--- src/rtl/rf_wb_arbiter.sv ---
// Write-back arbiter: execute and memory requesters share the register file's single write port.
// Optional macro RF_WB_XZR_DISCARD_EN: writes to register 31 are handshaken but never reach the port.
module rf_wb_arbiter #(
   parameter int DATA_W   = 64,
   parameter int ADDR_W   = 5,
   parameter int MAX_WAIT = 3
) (
   input  logic              clk,
   input  logic              reset,
   input  logic              ex_valid,
   input  logic [ADDR_W-1:0] ex_rd,
   input  logic [DATA_W-1:0] ex_data,
   output logic              ex_ready,
   input  logic              mem_valid,
   input  logic [ADDR_W-1:0] mem_rd,
   input  logic [DATA_W-1:0] mem_data,
   output logic              mem_ready,
   output logic [ADDR_W-1:0] rf_Rd,
   output logic [DATA_W-1:0] rf_dataWrite,
   output logic              rf_enable_registros,
   output logic              ex_starved
);

   // Handshake: a write moves when valid && ready in the same cycle; ready is combinational
   // from this cycle's valids and wait_cnt, one-hot, and never raised without valid.
   localparam logic [3:0] MAX_W = 4'(MAX_WAIT);

   logic [3:0]        wait_cnt;
   logic              grant_ex;
   logic              grant_mem;
   logic              xfer;
   logic              write_en;
   logic [ADDR_W-1:0] sel_rd;
   logic [DATA_W-1:0] sel_data;

   // Memory wins contention until execute has been refused MAX_WAIT cycles in a row.
   always_comb begin
      grant_ex  = 1'b0;
      grant_mem = 1'b0;
      if (!reset) begin
         if (ex_valid && (!mem_valid || wait_cnt == MAX_W)) begin
            grant_ex = 1'b1;
         end else if (mem_valid) begin
            grant_mem = 1'b1;
         end
      end
   end

   assign ex_ready   = grant_ex;
   assign mem_ready  = grant_mem;
   assign ex_starved = (wait_cnt == MAX_W);
   assign xfer       = grant_ex | grant_mem;
   assign sel_rd     = grant_ex ? ex_rd   : mem_rd;
   assign sel_data   = grant_ex ? ex_data : mem_data;

`ifdef RF_WB_XZR_DISCARD_EN
   assign write_en = xfer && (sel_rd != ADDR_W'(31));
`else
   assign write_en = xfer;
`endif

   always_ff @(posedge clk) begin
      if (reset) begin
         wait_cnt <= 4'd0;
      end else if (!ex_valid || grant_ex) begin
         wait_cnt <= 4'd0;
      end else if (wait_cnt < MAX_W) begin
         wait_cnt <= wait_cnt + 4'd1;
      end
   end

   // Registered write port: enable pulses one cycle per accepted write, address/data hold otherwise.
   always_ff @(posedge clk) begin
      if (reset) begin
         rf_enable_registros <= 1'b0;
         rf_Rd               <= '0;
         rf_dataWrite        <= '0;
      end else begin
         rf_enable_registros <= write_en;
         if (write_en) begin
            rf_Rd        <= sel_rd;
            rf_dataWrite <= sel_data;
         end
      end
   end

endmodule

--- config.mk ---
export PLATFORM = ihp-sg13g2
export DESIGN_NAME = rf_wb_arbiter
export DESIGN_NICKNAME = d
export VERILOG_FILES = /design/src/rtl/rf_wb_arbiter.sv
export SDC_FILE = /design/constraint.sdc
export NUM_CORES = 1
export LEC_CHECK = 0
export ABC_AREA = 1
export BUFFER_PORTS_ARGS = -buffer_cell sg13g2_buf_2
export CAP_MARGIN = 20
export CORE_MARGIN = 22
export CORE_UTILIZATION = 45
export DETAILED_ROUTE_END_ITERATION = 10
export GPL_TIMING_DRIVEN = 0
export PLACE_DENSITY_LB_ADDON = 0.15
export SKIP_CTS_REPAIR_TIMING = 1
export SLEW_MARGIN = 20
export SYNTH_ARGS = -nofsm -noshare
export SYNTH_HDL_FRONTEND = slang
export SYNTH_SLANG_ARGS = --single-unit
--- constraint.sdc ---
create_clock -name clk -period 1.35 [get_ports clk]
set_input_delay 0.135 -clock clk [delete_from_list [all_inputs] [get_ports clk]]
set_output_delay 0.135 -clock clk [all_outputs]
set_load 0.01 [all_outputs]
# Word level (Yosys, flattened, before mapping)
# Index checks and enable logic that the tools add are counted.
[word_totals] out_inout_bits=73 wordCells=21 in_bits=142 regBits=74
[classes] n_mux=7 add_sub_neg=1 reduce_logical=6 eq_ne=1 bitwise=1 n_lt_le_gt_ge=1
[ops] cell="64-bit two-way mux" count=1
[ops] cell="1-bit two-way mux" count=5
[ops] cell="5-bit two-way mux" count=1
[ops] cell="4-bit by 1-bit adder with 4-bit output, second input constant" count=1
[ops] cell="4-bit by 2-bit equality test with 1-bit output, second input constant" count=1
[ops] cell="4-bit by 2-bit less-than comparator with 1-bit output, second input constant" count=1
[ops] cell="1-bit zero test" count=2
[ops] cell="1-bit logical OR" count=2
[ops] cell="2-bit OR reduction" count=1
[ops] cell="1-bit logical AND" count=1
[ops] cell="1-bit bitwise OR" count=1

# Depth between registers and ports, before layout
[logic_depth] depth_word=7 depth_mapped=11 mapped_depth_nobuf=8

# Worst setup path before layout
# OpenSTA, ideal clock, no wires.
[synth_timing] kind="register to register" start="register wait_cnt[3]" end="register rf_Rd[0]" arrival_time_ns=0.835 setup_ns=0.118 setup_slack_ns=0.397 path_stages_with_launch=11 required_ns=1.232 path_buffers=3 period_less_slack_ns=0.953 path_cell_list="dfrbpq_1 nor2_2 nand2_2 nand2_2 buf_8 nand2_2 buf_8 buf_16 nand2_2 nor2b_2 nor2b_1"
[synth_via] elab_chain_cells=6 word_cells_on_any_way=9 cone_classes="eq/ne (1); mux (5); bitwise (1); reduce/logical (2)"
[synth_rtl] item="start: declaration" line_no="28" source="logic [3:0] wait_cnt;"
[synth_rtl] item="start signal: assignment" line_no="68" source="wait_cnt <= wait_cnt + 4'd1;"
[synth_rtl] item="4-bit by 2-bit equality test with 1-bit output (*)" line_no="41" source="if (ex_valid && (!mem_valid || wait_cnt == MAX_W)) begin"
[synth_rtl] item="1-bit logical OR (*)" line_no="41"
[synth_rtl] item="1-bit logical AND (*)" line_no="41"
[synth_rtl] item="1-bit two-way mux" line_no="41"
[synth_rtl] item="1-bit two-way mux" line_no="40" source="if (!reset) begin"
[synth_rtl] item="5-bit two-way mux or 1-bit bitwise OR (tied branches)" line_no="53, 52"
[synth_rtl] item="end signal: assignment" line_no="81" source="rf_Rd <= sel_rd;"
[synth_rtl] item="end: declaration" line_no="18" source="output logic [ADDR_W-1:0] rf_Rd,"
# Every way passes the cells marked *; elsewhere a longest branch is shown, timed or not.
# A chain may end at the register's enable or synchronous reset.

# Worst setup path after layout
[layout_timing] start="register wait_cnt[1]" end="output port ex_ready"
[layout_via] elab_chain_cells=5
[layout_rtl] item="4-bit by 2-bit equality test with 1-bit output" line_no="41"
[layout_rtl] item="1-bit logical OR" line_no="41"
[layout_rtl] item="1-bit logical AND" line_no="41"
[layout_rtl] item="1-bit two-way mux" line_no="41"
[layout_rtl] item="1-bit two-way mux" line_no="40"
[layout_rtl] item="end: declaration" line_no="13" source="output logic ex_ready,"
# No other way between the ends.

==> impl_metrics.yaml <==
timing:
  slew_violations: 0
  fin_crit_ns: 1.304
  grt_setup_unrepaired: "yes"
  slew_headroom_pct: 92.58
  final_hold_viol_count: 0
  period_share_pct: 96.56
  max_freq_mhz: 767.1
  worstMarginPinSlew_ns: 0.1860
  drv_fanout: 1
  clock_skew_ns: 0.007214
  setup_violations: 0
synth:
  synth_top_cell_by_area: "dfrbpq_1"
  yosysWarnings: 1
  synth_xor_area_share_pct: 0
  postSynthCellCount: 627
  synth_simple_gate_area_share_pct: 39.13
  synth-seq-area-share_pct: 40.51
  avgSynthCellArea_um2: 14.27
  ys_ff_latch: 74
  synthMuxAreaShare_pct: 0
  syn_area_um2: 8949
  ys_types: 19
  synth_top_area_share_pct: 40.51
  synth_comb_area_leader: "simple AND/OR/NAND/NOR gates"
  synth_area_leaders: "dfrbpq_1 (41%), nor2b_2 (9.8%), nand2_2 (8.8%), nor2b_1 (7.3%), a21oi_1 (7.2%)"
  synth_compound_area_share_pct: 7.401
detailed_routing:
  routed_via_density: 4.825
  num_vias: 4796
  dr.pass1.iters: 4
  finalWirelength_um: 23980
  drtIter0Drc: 253
  ant_nets: 0
  drcViolationCount: 0
  wire_per_inst_um: 24.12
final_layout:
  nNetsFinal: 1132
  drive_gt1_share_pct: 42.56
  fin_cells: 994
  syn_to_final_growth_pct: 42.09
  num_antenna_cells: 0
  post-route-util_pct: 64.64
  mostFrequentLayoutCells: "buf_2 (241), inv_1 (78), tiehi (74)"
  layout_commonest_cell: "buf_2"
clock_network:
  clk_latency_ns: 0.29
  cts_inserted_buffers: 17
  cts_root_buffer: "buf_8"
  h-tree-depth: 4
  cts_tree: "done"
  cts_buffer_depth: 2
  clk_pin_slew_ns: 0.03
  cts_sinks: 74
setup_path:
  cp_cell_sequence: "nand2_1 -> inv_1 -> nand2_2 -> nand2_2 -> buf_8 -> nand2_2 -> buf_16 -> buf_16 -> buf_16 -> inv_2 -> buf_2"
  endpoint_kind: "output port"
  crit_type: "flip-flop to output port"
  crit_slowest_cell: "dfrbpq_2"
  startpoint_type: "flip-flop"
  crit_path_max_fanout: 6
  crit_required_ns: 1.22
  crit_arrival_ns: 1.17
  max_stage_delay_ns: 0.19
power:
  vdd_drop_max_uv: 5844
  switching_share_pct: 19.08
  power_frac_seq_pct: 47.3
  power_w: 0.006761
  p_per_area_nw_per_um2: 531.7
  p_leak_nw: 516.8
  p_clk_share_pct: 37.9
  p_switching_w: 0.001290
  combPwrFrac_pct: 14.8
  intPower_w: 0.005470
outcome:
  violations: "max-fanout violations"
  status: "finished with violations"
die:
  taps: 0
  core_um2: 19670
  dieArea_um2: 34230
  die_x_um: 185.0
  start_util_pct: 45.49
  die_h_um: 185.0
  io_pins: 215
  num_rows: 37
global_routing:
  grt_pass1_vias: 5102
  grt_pass1_wl_um: 35670
  globalRouteTotalUtil_pct: 9.396
  antenna_found_initial: 0
  grt_max_degree: 17
  overflow: 0
placed_design:
  gp_congestion: 0.6036
  place_inst: 955
  port-buffer-count: 213
  dp_hpwl_um: 19860
flow_run:
  maxCapViolCount: 0
min_path:
  hold_path.class: "input pin to flip-flop"
## sequential cells by signal, summed over array words and instances (netlist names)
signal               cells
rf_Rd                    5
rf_dataWrite            64
rf_enable_registros      1
wait_cnt                 4
## power groups by stage
stage,clock network (W),logic [W],registers [W]
floorplan,0,0.000536,0.00325
global placement,0,0.000928,0.00322
detailed placement,0,0.000982,0.00322
CTS,0.00261,0.000986,0.00320
global route,0.00270,0.00109,0.00321
finish,0.00256,0.000998,0.00320
## routing by layer
layer,track usage [%],wire (um),up-vias
Metal3,14.11,10230,64
Metal5,0,4,-
Metal1,-,-,2649
Metal2,24.73,13450,2079
Metal4,0,289,4
## final timing paths
check,from,endpoint,slack [ns],depth (start not counted)
worst max-delay path,wait_cnt[1],ex_ready,0.05,11
worst min-delay path,mem_valid,wait_cnt[2],0.08,3
worst max register to register,wait_cnt[1],rf_dataWrite[24],0.08,13
worst min register to register,wait_cnt[3],wait_cnt[3],0.28,1
## cells in the mapped netlist
cell type,number
inv_1,73
nor2b_2,69
nand2_2,72
a21oi_1,71
nor2_2,1
nand3b_1,1
dfrbpq_1,74
nand3_1,70
inv_2,1
o21ai_1,2
nand2_1,71
nor2b_1,72
buf_1,12
buf_16,7
buf_8,5
nor2_1,2
tiehi,1
buf_2,20
buf_4,3
## metrics by stage
step | setup TNS, ns | area, um2 | setup slack (ns) | hold slack (ns)
floorplan | 0 | 9478 | 0.3974 | 0.2606
global placement | 0 | 11410 | 0.2877 | 0.2743
detailed placement | -0.5385 | 11720 | -0.07044 | 0.2782
CTS | -0.7342 | 12500 | -0.2357 | 0.06492
global route | -0.06043 | 12720 | -0.04273 | 0.05735
finish | 0 | 12720 | 0.04645 | 0.07761
## cell families (layout without fill, tap and decap cells)
kind of cell           count (synthesis)  after routing
AO/OA/AOI/OAI                         73             73
other                                  1             74
flip-flops                            74             74
buffers and inverters                121            415
AND/OR/NAND/NOR                      358            358
## layout make-up
class	count	area, um2
fill	1086	6955
multi-input combinational	431	4164
sequential	74	3629
timing repair buffer	271	2428
buffer	47	769.3
clock buffer	17	749.3
tie	74	537.1
inverter	74	406.4
clock inverter	6	32.66
## worst max-delay path: cells and delay by family, from the launching register on
| family | cells | cell delay (ns) |
|---|---|---|
| and+or+nand+nor | 4 | 0.23 |
| buffers and inverters | 7 | 0.45 |
| DFF | 1 | 0.19 |
(Power assumes the default switching activity.)
